`src/rtl/vending_ctrl_n.sv`:
```
// Vending controller: N items with price/stock loaded at start-up,
// saturating credit, restock, and registered dispense/change/deny pulses.
module vending_ctrl_n #(
  parameter int N_ITEMS = 4,
  parameter int W       = 8,
  parameter int SW      = 8
) (
  input  logic          clk,
  input  logic          rst,
  input  logic          cfg_valid,
  input  logic [W-1:0]  cfg_data,
  input  logic [W-1:0]  coin,
  input  logic [2:0]    sel,
  input  logic          refund,
  input  logic          rs_valid,
  input  logic [2:0]    rs_idx,
  input  logic [SW-1:0] rs_qty,
  output logic          ready,
  output logic [W-1:0]  credit,
  output logic [2:0]    product,
  output logic          product_valid,
  output logic [W-1:0]  change,
  output logic          change_valid,
  output logic          deny,
  output logic          coin_rej,
  output logic          empty
);

  typedef enum logic [1:0] {LOAD, SERVE, EMPTY} state_t;

  localparam int CW = $clog2(2 * N_ITEMS) + 1;
  localparam logic [CW-1:0] LAST = CW'(2 * N_ITEMS - 1);

  state_t r_state, w_state;

  logic [W-1:0]  r_price [N_ITEMS];
  logic [W-1:0]  w_price [N_ITEMS];
  logic [SW-1:0] r_stock [N_ITEMS];
  logic [SW-1:0] w_stock [N_ITEMS];
  logic [W-1:0]  r_credit, w_credit;
  logic [CW-1:0] r_cnt, w_cnt;

  logic [2:0]    r_prod, w_prod;
  logic [W-1:0]  r_chg, w_chg;
  logic          r_pv, w_pv;
  logic          r_cv, w_cv;
  logic          r_deny, w_deny;
  logic          r_rej, w_rej;
  logic          r_ready, r_empty;

  logic [W:0]         w_sum;
  logic               w_ovf;
  logic [W-1:0]       w_eff;
  logic               w_hit;
  logic [W-1:0]       w_pk;
  logic [SW-1:0]      w_sk;
  logic [N_ITEMS-1:0] w_selv, w_rsv, w_dec;
  logic [SW:0]        w_tmp;
  logic               w_done, w_any;

  // Coin that would overflow credit is dropped, not partially accepted.
  assign w_sum = {1'b0, r_credit} + {1'b0, coin};
  assign w_ovf = w_sum[W];
  assign w_eff = w_ovf ? r_credit : w_sum[W-1:0];

  always_comb begin
    w_hit  = 1'b0;
    w_pk   = '0;
    w_sk   = '0;
    w_selv = '0;
    w_rsv  = '0;
    for (int i = 0; i < N_ITEMS; i++) begin
      w_selv[i] = (sel == 3'(i + 1));
      w_rsv[i]  = rs_valid && (rs_idx == 3'(i + 1));
      if (w_selv[i]) begin
        w_hit = 1'b1;
        w_pk  = r_price[i];
        w_sk  = r_stock[i];
      end
    end
  end

  always_comb begin
    w_state  = r_state;
    w_credit = r_credit;
    w_cnt    = r_cnt;
    w_price  = r_price;
    w_stock  = r_stock;
    w_prod   = '0;
    w_pv     = 1'b0;
    w_chg    = '0;
    w_cv     = 1'b0;
    w_deny   = 1'b0;
    w_rej    = 1'b0;
    w_dec    = '0;
    w_done   = 1'b0;
    w_tmp    = '0;
    w_any    = 1'b0;
    unique case (r_state)
      LOAD: begin
        w_chg = coin;
        w_cv  = |coin;
        if (cfg_valid) begin
          w_cnt  = r_cnt + 1'b1;
          w_done = (r_cnt == LAST);
          for (int i = 0; i < N_ITEMS; i++) begin
            if (r_cnt == CW'(2 * i))
              w_price[i] = cfg_data;
            if (r_cnt == CW'(2 * i + 1))
              w_stock[i] = SW'(cfg_data);
          end
        end
      end
      SERVE: begin
        w_rej    = w_ovf;
        w_credit = w_eff;
        if (refund) begin
          w_chg    = w_eff;
          w_cv     = |w_eff;
          w_credit = '0;
        end else if (sel != 3'd0) begin
          if (w_hit && w_eff >= w_pk && w_sk != '0) begin
            w_prod   = sel;
            w_pv     = 1'b1;
            w_chg    = w_eff - w_pk;
            w_cv     = 1'b1;
            w_credit = '0;
            w_dec    = w_selv;
          end else begin
            w_deny = 1'b1;
          end
        end
      end
      EMPTY: begin
        w_rej    = w_ovf;
        w_chg    = w_eff;
        w_cv     = |w_eff;
        w_credit = '0;
        w_deny   = |sel;
      end
      default: w_state = LOAD;
    endcase
    // Vend and restock on one item combine before saturation.
    for (int i = 0; i < N_ITEMS; i++) begin
      if (r_state != LOAD) begin
        w_tmp = {1'b0, r_stock[i]}
              - {{SW{1'b0}}, w_dec[i]}
              + (w_rsv[i] ? {1'b0, rs_qty} : '0);
        w_stock[i] = w_tmp[SW] ? '1 : w_tmp[SW-1:0];
      end
      w_any = w_any | (|w_stock[i]);
    end
    if (r_state != LOAD || w_done)
      w_state = w_any ? SERVE : EMPTY;
  end

  always_ff @(posedge clk or negedge rst) begin
    if (!rst) r_state <= LOAD;
    else      r_state <= w_state;
  end

  always_ff @(posedge clk or negedge rst) begin
    if (!rst) begin
      r_credit <= '0;
      r_cnt    <= '0;
      for (int i = 0; i < N_ITEMS; i++) begin
        r_price[i] <= '0;
        r_stock[i] <= '0;
      end
      r_prod  <= '0;
      r_pv    <= 1'b0;
      r_chg   <= '0;
      r_cv    <= 1'b0;
      r_deny  <= 1'b0;
      r_rej   <= 1'b0;
      r_ready <= 1'b0;
      r_empty <= 1'b0;
    end else begin
      r_credit <= w_credit;
      r_cnt    <= w_cnt;
      r_price  <= w_price;
      r_stock  <= w_stock;
      r_prod   <= w_prod;
      r_pv     <= w_pv;
      r_chg    <= w_chg;
      r_cv     <= w_cv;
      r_deny   <= w_deny;
      r_rej    <= w_rej;
      r_ready  <= (w_state != LOAD);
      r_empty  <= (w_state == EMPTY);
    end
  end

  assign ready         = r_ready;
  assign credit        = r_credit;
  assign product       = r_prod;
  assign product_valid = r_pv;
  assign change        = r_chg;
  assign change_valid  = r_cv;
  assign deny          = r_deny;
  assign coin_rej      = r_rej;
  assign empty         = r_empty;

endmodule

```
`config.mk`:
```
export PLATFORM = ihp-sg13g2
export DESIGN_NAME = vending_ctrl_n
export DESIGN_NICKNAME = d
export VERILOG_FILES = /design/src/rtl/vending_ctrl_n.sv
export SDC_FILE = /design/constraint.sdc
export NUM_CORES = 1
export LEC_CHECK = 0
export BUFFER_PORTS_ARGS = -buffer_cell sg13g2_buf_4
export CORE_UTILIZATION = 30
export CTS_CLUSTER_DIAMETER = 60
export DETAILED_ROUTE_END_ITERATION = 7
export PLACE_DENSITY = 0.42
export SYNTH_ARGS = -nofsm -noshare
export SYNTH_HDL_FRONTEND = slang
export SYNTH_SLANG_ARGS = --single-unit
```
`constraint.sdc`:
```
create_clock -name clk -period 4.25 [get_ports clk]
set_clock_uncertainty 0.2 [all_clocks]
set_input_delay 0.425 -clock clk [delete_from_list [all_inputs] [get_ports clk]]
set_output_delay 0.425 -clock clk [all_outputs]
set_load 0.02 [all_outputs]
```
[Word-level counts from Yosys, hierarchy flattened]
Cells that the tools add are included.
W data, S select, Z words.
Operators by class
  mux-type cells: 63
  reduce and logical (&&, ||, !) cells: 28
  add/subtract/negate cells: 11
  $lt $le $gt $ge: 1
  bitwise logic cells: 3
  divide/modulo/power cells: 0
  shift operators: 0
  multiply operators: 0
  equal/unequal tests: 18
Operators with widths (count)
  $mux W8: 31
  $mux W32: 2
  $reduce_or A8 Y1: 6
  $add A9 B8 Y9: 4
  $sub A8 B1 Y9: 4
  $pmux W8 S3: 1
  $eq A4 B3 Y1 const B: 4
  $mux W4: 4
  $pmux W8 S2: 1
  $mux W1: 15
  $eq A3 B2 Y1 const B: 4
  $mux W3: 4
  $reduce_and A3 Y1: 4
  $add A8 B8 Y9: 1
  $eq A4 B2 Y1 const B: 2
  $ge A8 B8 Y1: 1
  $reduce_bool A8 Y1: 1
  $sub A8 B8 Y8: 1
  $eq A3 B1 Y1 const B: 2
  $eq A3 B3 Y1 const B: 2
  $logic_and A1 B1 Y1: 6
  $mux W2: 3
  $reduce_bool A2 Y1: 3
  $reduce_or A3 Y1: 2
  13 further kinds: 16
Storage, ports and cells
  input port bits: 35
  output and inout bits: 25
  bits in writable memories: 0
  latch bits: 0
  memories kept: 0
  word-level logic and storage cells: 143
  flip-flop bits (word level): 95
  bits in read-only memories: 0

[Logic depth before layout (Yosys ltp)]
Gate-level depths: netlist (run 1).
  word-level depth: 23
  depth in mapped cells: 24
  mapped depth without buffers: 17

[Least setup slack after synthesis (run 1)]
No wires, ideal clock.
  path type: in2reg
  from: in coin[4]
  to: reg r_empty, in the netlist empty
  data arrival time: 2.923 ns
  path slack: 1.009 ns
  required time: 3.932 ns
  library setup time: 0.118 ns
  buffers on the path: 5
  cell stages on the path: 22
  path through: buf_16 > o21ai_1 > nor2_2 > o21ai_1 > o21ai_1 > buf_4 > a221oi_1 > o21ai_1 > a221oi_1 > buf_2 > and4_1 > a21oi_2 > buf_8 > inv_8 > buf_16 > nand3b_1 > and2_1 > a221oi_1 > nor2b_2 > o21ai_1 > a221oi_1 > and3_1
On the way
  word-level cells in the longest chain between the ends: 20
  elaborated cells between the ends (all ways): 35
  classes of those cells: 9 x add/sub; 1 x order compare; 1 x eq/ne; 15 x mux; 3 x bitwise; 6 x reduce/logical
RTL lines
  from (decl): line 12  | input logic [W-1:0] coin,
  $add A8 B8 Y9 (*): line 62  | assign w_sum = {1'b0, r_credit} + {1'b0, coin};
  $mux W8 (*): line 64  | assign w_eff = w_ovf ? r_credit : w_sum[W-1:0];
  $ge A8 B8 Y1 (*): line 122  | if (w_hit && w_eff >= w_pk && w_sk != '0) begin
  $logic_and A1 B1 Y1 (*) (2 in a row): line 122
  $mux W4 (*): line 122
  $mux W4 (*): line 121  | end else if (sel != 3'd0) begin
  $mux W4 (*): line 117  | if (refund) begin
  $mux W4 (*): line 99  | unique case (r_state)
  [... 3 more ...]
  $mux W8: line 145  | if (r_state != LOAD) begin
  $reduce_or A8 Y1: line 151  | w_any = w_any | (|w_stock[i]);
  $or A1 B1 Y1 (2 in a row): line 151
  $or A1 B1 Y1 (*): line 151
  $mux W2 (*): line 154  | w_state = w_any ? SERVE : EMPTY;
  $mux W2 (*): line 153  | if (r_state != LOAD || w_done)
  named net w_state[1]: line 34  | state_t r_state, w_state;
  $eq A2 B2 Y1 (*): line 190  | r_empty <= (w_state == EMPTY);
  to (signal assigned): line 190
  to (decl): line 49  | logic r_ready, r_empty;
The timed path passes the listed nets; every way through them passes the cells marked *.
A chain may end at the register's enable or synchronous reset.

[Worst setup path after layout (run 1)]
  from: reg r_credit[1], in the netlist credit[1]
  to: reg r_empty, in the netlist empty
On the way
  word-level cells in the longest chain between the ends: 20
  elaborated cells between the ends (all ways): 35
  classes of those cells: 9 x add/sub; 1 x order compare; 1 x eq/ne; 15 x mux; 3 x bitwise; 6 x reduce/logical
RTL lines
  from (decl): line 40  | logic [W-1:0] r_credit, w_credit;
  from (signal assigned): line 179  | r_credit <= w_credit;
  $add A8 B8 Y9: line 62
  $mux W8 (*): line 64
  $ge A8 B8 Y1 (*): line 122
  $logic_and A1 B1 Y1 (*) (2 in a row): line 122
  $mux W4 (*): line 122
  $mux W4 (*): line 121
  $mux W4 (*): line 117
  $mux W4 (*): line 99
  [... 3 more ...]
  $mux W8: line 145
  $reduce_or A8 Y1: line 151
  $or A1 B1 Y1 (2 in a row): line 151
  $or A1 B1 Y1 (*): line 151
  $mux W2 (*): line 154
  $mux W2 (*): line 153
  named net w_state[1]: line 34
  $eq A2 B2 Y1 (*): line 190
Marked as above.

==> qor.yml, run 1 <==
pwr:
  clock_power_share_pct: 15.1
  p_total_mw: 5.85
  switching_share_pct: 39.7
  switchingPower_mw: 2.33
  p_leak_nw: 2500
  p_seq_share_pct: 34.1
  pwr-share-comb_pct: 50.9
  vdd_drop_max_mv: 10.1
  internal_power_mw: 3.52
  cellPowerDensity_mw_per_mm2: 310
logic_synthesis:
  ys.flop_type: "dfrbpq_1"
  yosysUniqueCellTypes: 38
  ys_seq_elements: 94
  synthSimpleGateAreaFrac_pct: 29.1
  synthTopCellsByCount: "o21ai_1, nor2_1, buf_1"
  synth_compound_area_share_pct: 22.1
  synth_most_common_cell: "o21ai_1"
  netlist_area_mm2: 0.0177
  ys_seq_area_share_pct: 26.0
  syn_area_per_cell_um2: 12.6
  synth.largest_area_cell: "dfrbpq_1"
  ys_top_cells_by_area: "dfrbpq_1, o21ai_1, mux2_1, a21oi_1, nor2_1"
  synthMuxAreaShare_pct: 6.67
  synth_xor_area_share_pct: 6.31
  synth_comb_area_leader: "simple AND/OR/NAND/NOR gates"
  syn-num-nets: 1444
  synth_top_area_share_pct: 26.0
  yosysWarnings: 1
  syn_inst: 1409
setup_path:
  cpPeakStageDelay_ns: 0.33
  cp_max_fo: 8
  path_class: "register to register"
  cp_slowest_cell: "o21ai_1"
  worstPathRequired_ns: 4.23
  crit_path_end_kind: "register"
  crit_path_cell_trace: "a22oi_1 -> o21ai_1 -> a22oi_1 -> a221oi_1 -> o21ai_1 -> a221oi_1 -> and4_1 -> a21oi_2 -> buf_4 -> inv_8 -> buf_1 -> a221oi_1 -> a21o_1 -> a22oi_1 -> nand4_1 -> nor4_1 -> and4_1 -> and3_1"
  crit_buf_inv: 3
  cp.arrival_ns: 3.95
  crit_family: "compound AO/OA/AOI/OAI gates"
  worst_setup_path_start_kind: "register"
grt:
  grt_pass1_vias: 10400
  grt.overflow.total: 0
  grt_max_degree: 17
  antenna_found_initial: 0
  grtUsageTotal_pct: 8.75
  grt_first_pass_wirelength_um: 76300
sta:
  slew_viol_final: 0
  rsz0062_at_grt: "false"
  period_share_pct: 93.4
  worst_slack_ns: 0.281
  worst_pin_slew_ns: 1.08
  hold_viol: 0
  fin_setup_tns_ns: 0
  drv_fanout: 1
  setup_viol: 0
  whs_ns: 0.0859
  slew_headroom_pct: 56.9
  clock.fmax_mhz: 252
  fin_crit_ns: 3.97
clock_network:
  clock-sinks: 94
  cts_inserted_buffers: 17
  insertion_delay_ns: 0.31
  cts-hold-fix-buffers: 0
  htreeDepth: 4
  clockBufferDepth: 2
  clockRootBuffer: "buf_8"
  cts-resized-gates: 0
  clk_pin_slew_worst_paths_ns: 0.03
  cts_tree: "done"
floorplanning:
  floorplan.initialDensity_pct: 30.7
  nWellTaps: 0
  ios: 60
  core_area_mm2: 0.0577
  die_w_um: 278
  die-area_mm2: 0.0773
  rows: 63
  die_h_um: 278
routing:
  drt_iter0_drc: 722
  vias_per_cell: 7.05
  ant_nets: 0
  vias: 10300
  routed_wl_um: 51500
  wl_per_cell_um: 35.3
  firstDrtPassIters: 5
  drc_errors: 0
outcome:
  status: "finished with violations"
  violations: "max-fanout violations"
finish:
  drive_gt1_share_pct: 6.11
  postLayoutCoreUtil_pct: 32.7
  diodes: 0
  areaGrowthSynthToFinish_pct: 6.53
  fillCellCount: 3950
  final_nets: 1492
  seq_area_mm2: 0.00460
  multi_input_area_mm2: 0.0114
placement:
  pre_cts_ws_ns: 0.0324
  dp_hpwl_um: 41700
  portBuffers: 59
  finalWeightedCongestion: 0.491
job:
  max-cap-violations: 0
min_path:
  hp-class: "register to register"
[metrics by stage]
step,std cells,area [um2]
final,1457,18900
after global routing,1457,18900
after global placement,1435,18100
after floorplan,1409,17700
after detailed placement,1435,18100
after CTS,1454,18800
[cell families (layout without fill, tap and decap cells)]
kind of cell	count (synthesis)	in the layout
xor+xnor	77	77
mux	64	64
buf+inv	218	266
flops	94	94
simple gates	574	574
compound gates	382	382
[routing by layer]
| layer | vias up | track usage (%) | wire length [um] |
|---|---|---|---|
| Metal1 | 5085 | - | - |
| Metal2 | 4887 | 20.8 | 25900 |
| Metal3 | 289 | 14.6 | 23500 |
| Metal4 | 4 | 0.178 | 1980 |
| Metal5 | - | 0 | 54 |
[layout by cell type, fill, tap and decap left out, types with 2 or more instances in the layout]
master | synthesis | routed
a21o_1 | 33 | 33
a21oi_1 | 108 | 108
a21oi_2 | 3 | 3
a221oi_1 | 39 | 39
a22oi_1 | 54 | 54
and2_1 | 43 | 43
and3_1 | 19 | 19
and4_1 | 13 | 13
buf_1 | 123 | 125
buf_16 | 3 | 16
buf_4 | 7 | 60
dfrbpq_1 | 94 | 94
inv_1 | 60 | 62
mux2_1 | 63 | 63
nand2_1 | 110 | 110
nand2b_1 | 51 | 51
nand3_1 | 45 | 45
nand3b_1 | 12 | 12
nand4_1 | 20 | 20
nor2_1 | 125 | 125
nor2b_1 | 21 | 21
nor2b_2 | 2 | 2
nor3_1 | 37 | 37
nor3_2 | 2 | 2
nor4_1 | 27 | 27
o21ai_1 | 145 | 145
or2_1 | 29 | 29
or3_1 | 7 | 7
or4_1 | 8 | 8
xnor2_1 | 56 | 56
xor2_1 | 21 | 21
[area by class of cell]
cell class	instances	share of cell area, %
multi-input combinational	1097	60.3
sequential	94	24.4
timing repair buffer	186	9.47
clock buffer	17	3.97
inverter	61	1.83
clock inverter	2	0.0577
[power by group through the flow]
| stage | Sequential, mW | Combinational (mW) | Clock [mW] |
|---|---|---|---|
| floorplan | 1.88 | 2.26 | 0 |
| global placement | 2.01 | 2.99 | 0 |
| detailed placement | 2.01 | 2.96 | 0 |
| CTS | 2.00 | 2.98 | 0.894 |
| global route | 2.04 | 3.30 | 0.932 |
| finish | 1.99 | 2.98 | 0.881 |
[worst reg2reg max path: cells and delay by family, from the launching register on]
kind,cells,stage delay (ns)
buffers and inverters,3,0.41
AO/OA/AOI/OAI,10,2.04
flip-flops,1,0.26
AND/OR/NAND/NOR,5,0.93
[registers in the layout, summed over array words and instances (netlist names), 3 cells and up]
register and flops:
r_price 32, change 8, r_stock 32, credit 8, r_cnt 4, product 3
[path summary, 6_finish.rpt]
| path | slack, ns | from | end | depth (start not counted) |
|---|---|---|---|---|
| setup / recovery | 0.28 | credit[1] | empty | 18 |
| hold reg to reg | 0.09 | r_cnt[3] | r_cnt[3] | 1 |
| min in group asynchronous | 0.15 | rst | product[2] | 1 |
| max in group asynchronous | 2.76 | rst | change[2] | 5 |
| hold / removal | 0.09 | r_cnt[3] | r_cnt[3] | 1 |
| setup reg to reg | 0.28 | credit[1] | empty | 18 |
[repair_timing]
action	in CTS	in global routing
endpoints found under the setup margin	0	2
setup buffers	0	3
endpoints found under the hold margin	0	0
Note: power is estimated with default switching activity, not from simulation.
==> inputs of run 2 (changes only) <==
--- a/config.mk
+++ b/config.mk
@@ -6,10 +6,12 @@
 export NUM_CORES = 1
 export LEC_CHECK = 0
 export BUFFER_PORTS_ARGS = -buffer_cell sg13g2_buf_4
+export CAP_MARGIN = 20
 export CORE_UTILIZATION = 30
 export CTS_CLUSTER_DIAMETER = 60
 export DETAILED_ROUTE_END_ITERATION = 7
 export PLACE_DENSITY = 0.42
+export RECOVER_POWER = 100
 export SYNTH_ARGS = -nofsm -noshare
 export SYNTH_HDL_FRONTEND = slang
 export SYNTH_SLANG_ARGS = --single-unit
==> constraint.sdc (replaced) <==
create_clock -name clk -period 3.7 [get_ports clk]
set_clock_uncertainty 0.2 [all_clocks]
set_input_delay 0.37 -clock clk [delete_from_list [all_inputs] [get_ports clk]]
set_output_delay 0.37 -clock clk [all_outputs]
set_load 0.02 [all_outputs]
==> qor.yml, run 2 (synthesis gave the netlist of run 1 again) <==
finish:
  reg_top3: "r_price (32), r_stock (32)"
  layout_common_cells: "buf_1, o21ai_1, nor2_1"
  final_nets: 1682
  areaGrowthSynthToFinish_pct: 14.3
  drive_gt1_share_pct: 6.56
  diodes: 0
  final_common_cell: "buf_1"
routing:
  drt_iter0_drc: 713
  firstDrtPassIters: 4
  vias: 11000
  ant_nets: 0
  routed_wl_um: 53800
  wl_per_cell_um: 32.7
  vias_per_cell: 6.70
  drc_errors: 0
sta:
  setup_viol: 0
  fin_setup_tns_ns: 0
  slew_viol_final: 0
  rsz0062_at_grt: "true"
  period_share_pct: 97.6
  drv_fanout: 1
  clock.fmax_mhz: 277
  hold_viol: 0
  slew_headroom_pct: 78.0
  worst_pin_slew_ns: 0.551
  fin_crit_ns: 3.61
  whs_ns: 0.0776
placement:
  finalWeightedCongestion: 0.502
  dp_hpwl_um: 43600
  portBuffers: 59
clock_network:
  htreeDepth: 4
  clockBufferDepth: 2
  cts-hold-fix-buffers: 0
  clockRootBuffer: "buf_8"
  cts_inserted_buffers: 17
  clk_pin_slew_worst_paths_ns: 0.03
  insertion_delay_ns: 0.30
  cts_tree: "done"
  clock-sinks: 94
setup_path:
  crit_path_end_kind: "register"
  cp_max_fo: 7
  cp.arrival_ns: 3.60
  worstPathRequired_ns: 3.68
  worst_setup_path_start_kind: "register"
  path_class: "register to register"
floorplanning:
  die-area_mm2: 0.0773
  die_h_um: 278
  rows: 63
  floorplan.initialDensity_pct: 30.7
  ios: 60
  die_w_um: 278
  nWellTaps: 0
  core_area_mm2: 0.0577
pwr:
  clock_power_share_pct: 14.3
  p_seq_share_pct: 32.4
  switching_share_pct: 39.7
  pwr-share-comb_pct: 53.3
  vdd_drop_max_mv: 4.95
  p_total_mw: 7.07
  switchingPower_mw: 2.81
  internal_power_mw: 4.26
  cellPowerDensity_mw_per_mm2: 349
  p_leak_nw: 2410
grt:
  grt_pass1_vias: 10700
  grt_max_degree: 17
  antenna_found_initial: 1
  grtUsageTotal_pct: 9.05
  grt_first_pass_wirelength_um: 78500
  grt.overflow.total: 0
job:
  max-cap-violations: 0
outcome:
  status: "finished with violations"
  violations: "max-fanout violations"
min_path:
  hp-class: "register to register"
## run 2: metal layers
layer / global-route usage (%) / up-vias / wire (um)
Metal5: 0 / - / 21
Metal4: 0.218 / 5 / 2350
Metal3: 14.6 / 347 / 24300
Metal2: 22.1 / 5230 / 27100
Metal1: - / 5456 / -
## run 2: layout make-up
| class | count | area (um2) |
|---|---|---|
| Sequential cell | 94 | 4610 |
| Timing Repair Buffer | 376 | 3120 |
| Multi-Input combinational cell | 1097 | 11400 |
| Inverter | 61 | 345 |
| Fill cell | 3932 | 37500 |
| Clock inverter | 2 | 10.9 |
| Clock buffer | 17 | 749 |
## run 2: timing repair
item                                   CTS  global route
setup buffers                            1            19
setup endpoints to repair                2             2
resized for setup                        1            11
endpoints found under the hold margin    0             0
pin swaps                                2            16
## run 2: power groups by stage
stage               clock network [mW]  logic [mW]  registers, mW
global route                      1.07        4.17           2.33
CTS                               1.03        3.76           2.29
finish                            1.01        3.77           2.29
floorplan                            0        2.59           2.16
detailed placement                   0        3.73           2.30
global placement                     0        3.76           2.30
## run 2: worst paths after layout
| path | start | end | slack (ns) | depth (start not counted) |
|---|---|---|---|---|
| setup / recovery | credit[2] | empty | 0.09 | 22 |
| hold / removal | r_cnt[3] | r_cnt[3] | 0.08 | 1 |
| setup reg to reg | credit[2] | empty | 0.09 | 22 |
| hold reg to reg | r_cnt[3] | r_cnt[3] | 0.08 | 1 |
| max in group asynchronous | rst | credit[4] | 2.27 | 4 |
| min in group asynchronous | rst | r_price[8] | 0.28 | 1 |
## run 2: critical path, stage by stage, from the launching register on
cell	delay, ns
dfrbpq_2	0.22
or2_1	0.14
nand3_1	0.06
nand4_1	0.17
a221oi_1	0.25
buf_8	0.13
a21o_1	0.12
buf_1	0.08
nand2_2	0.04
a221oi_1	0.25
buf_2	0.15
buf_1	0.06
buf_1	0.10
and4_1	0.20
a21o_1	0.17
a21oi_1	0.10
or3_1	0.16
a221oi_1	0.19
buf_2	0.14
a22oi_1	0.08
nor4_1	0.17
and4_1	0.19
and3_1	0.12
## run 2: metrics by stage
step / utilization, % / setup slack [ns] / std cells / cell area, um2
2_1_floorplan: - / 0.514 / 1409 / 17700
3_3_place_gp: 33.7 / -0.272 / 1608 / 19400
3_5_place_dp: 33.7 / -0.212 / 1608 / 19400
4_1_cts: 35.0 / 0.00778 / 1628 / 20200
5_1_grt: 35.1 / -0.103 / 1647 / 20200
6_report: 35.1 / 0.0873 / 1647 / 20200
==> inputs of run 3 (changes only) <==
--- a/config.mk
+++ b/config.mk
@@ -7,9 +7,11 @@
 export LEC_CHECK = 0
 export BUFFER_PORTS_ARGS = -buffer_cell sg13g2_buf_4
 export CAP_MARGIN = 20
+export CORE_ASPECT_RATIO = 0.75
 export CORE_UTILIZATION = 30
 export CTS_CLUSTER_DIAMETER = 60
 export DETAILED_ROUTE_END_ITERATION = 7
+export GPL_TIMING_DRIVEN = 0
 export PLACE_DENSITY = 0.42
 export RECOVER_POWER = 100
 export SYNTH_ARGS = -nofsm -noshare
==> constraint.sdc (replaced) <==
create_clock -name clk -period 4 [get_ports clk]
set_clock_uncertainty 0.2 [all_clocks]
set_input_delay 0.4 -clock clk [delete_from_list [all_inputs] [get_ports clk]]
set_output_delay 0.4 -clock clk [all_outputs]
set_load 0.02 [all_outputs]
==> qor.yml, run 3 (synthesis gave the netlist of run 1 again) <==
grt:
  antenna_found_initial: 0
  grt_pass1_vias: 11400
  grt_max_degree: 17
  grtUsageTotal_pct: 10.0
  grt_first_pass_wirelength_um: 86700
  grt.overflow.total: 0
setup_path:
  worst_setup_path_start_kind: "primary input"
  crit_path_end_kind: "register"
  path_class: "primary input to register"
  cpMostUsedCell: "buf_1"
  cp_max_fo: 8
  cpPeakStageDelay_ns: 0.26
  cp_slowest_cell: "and4_2"
  worstPathRequired_ns: 3.91
  cp.arrival_ns: 3.85
clock_network:
  insertion_delay_ns: 0.24
  cts-hold-fix-buffers: 0
  clk_pin_slew_worst_paths_ns: 0.03
  htreeDepth: 4
  cts_inserted_buffers: 17
  clockBufferDepth: 2
  clock-sinks: 94
  cts_tree: "done"
  clockRootBuffer: "buf_16"
routing:
  drt_iter0_drc: 611
  drc_errors: 0
  ant_nets: 0
  routed-wl-metal3_um: 32600
  metal2Wirelength_um: 25900
  routed_wl_um: 60700
  routed.top_layer: "Metal5"
  firstDrtPassIters: 5
  vias_per_cell: 6.72
  vias: 11300
  wl_per_cell_um: 36.1
  route.metal4.wl_um: 2050
finish:
  stdcell_area_mm2: 0.0209
  drive_gt1_share_pct: 8.51
  final_nets: 1715
  layout_common_cells: "buf_1, o21ai_1, nor2_1"
  diodes: 0
  reg_top3: "r_price (32), r_stock (32)"
  layout.cells.non_filler: 1680
  fillCellCount: 3940
  areaGrowthSynthToFinish_pct: 17.7
  final_common_cell: "buf_1"
  postLayoutCoreUtil_pct: 35.8
sta:
  hold_viol: 0
  setup_viol: 0
  period_share_pct: 98.5
  clock.fmax_mhz: 254
  fin_setup_tns_ns: 0
  whs_ns: 0.0835
  worst_pin_slew_ns: 0.520
  worst_slack_ns: 0.0590
  slew_headroom_pct: 79.2
  fin_crit_ns: 3.94
  drv_fanout: 1
  slew_viol_final: 0
  rsz0062_at_grt: "true"
job:
  max-cap-violations: 0
placement:
  placed_area_mm2: 0.0189
  finalWeightedCongestion: 0.470
  dp_hpwl_um: 47400
  pre_cts_ws_ns: -1.48
  place_inst: 1532
  portBuffers: 36
pwr:
  cellPowerDensity_mw_per_mm2: 328
  p_leak_nw: 2410
  p_total_mw: 6.83
  vdd_drop_max_mv: 10.5
floorplanning:
  nWellTaps: 0
  core_area_mm2: 0.0582
  die_w_um: 316
  ios: 60
  die-area_mm2: 0.0775
  die_h_um: 245
  floorplan.initialDensity_pct: 30.4
  rows: 55
min_path:
  hp-class: "register to register"
outcome:
  status: "finished with violations"
  violations: "max-fanout violations"
-- run 3: cell count changes in the layout (fill, tap and decap cells not counted), moves of 7 or more --
cell | previous run | this run
buf_2 | 32 | 42
a21oi_2 | 4 | 11
buf_8 | 5 | 12
buf_1 | 303 | 325
buf_4 | 37 | 25
a21oi_1 | 107 | 100
-- run 3: path summary, 6_finish.rpt --
kind	startpoint	endpoint	slack, ns	cells past startpoint
min in group asynchronous	rst	change_valid	0.51	2
hold / removal	r_cnt[3]	r_cnt[3]	0.08	1
hold reg to reg	r_cnt[3]	r_cnt[3]	0.08	1
setup reg to reg	credit[4]	empty	0.08	29
setup / recovery	coin[6]	empty	0.06	29
max in group asynchronous	rst	change[1]	2.42	4
-- run 3: final cells by class --
| cell class | count | area (um2) | area share, % |
|---|---|---|---|
| clock buffers | 17 | 771 | 3.70 |
| flip-flops and latches | 94 | 4610 | 22.1 |
| multi-input cells | 1097 | 11500 | 55.2 |
| plain buffers | 149 | 1320 | 6.33 |
| inverters | 61 | 347 | 1.66 |
| repair buffers | 260 | 2290 | 11.0 |
| clock inverters | 2 | 10.9 | 0.0522 |
-- run 3: layer usage --
metal,vias up,GRT usage [%]
Metal5,-,0
Metal4,12,0.130
Metal3,344,20.2
Metal2,5395,19.4
Metal1,5531,-
-- run 3: power breakdown --
group	total [mW]	switching, mW	internal [mW]
clock	0.955	0.338	0.615
sequential	1.97	0.108	1.86
combinational	3.90	2.30	1.60
-- run 3: timing repair --
item / in CTS / in global routing
resized for setup: 47 / 41
pin swaps: 30 / 48
setup endpoints to repair: 26 / 5
setup buffers: 98 / 54
-- run 3: critical path: cells and delay by family --
family                 cells  cell delay (ns)
AO/OA/AOI/OAI              8             1.06
buffers and inverters     14             1.28
AND/OR/NAND/NOR            7             1.10
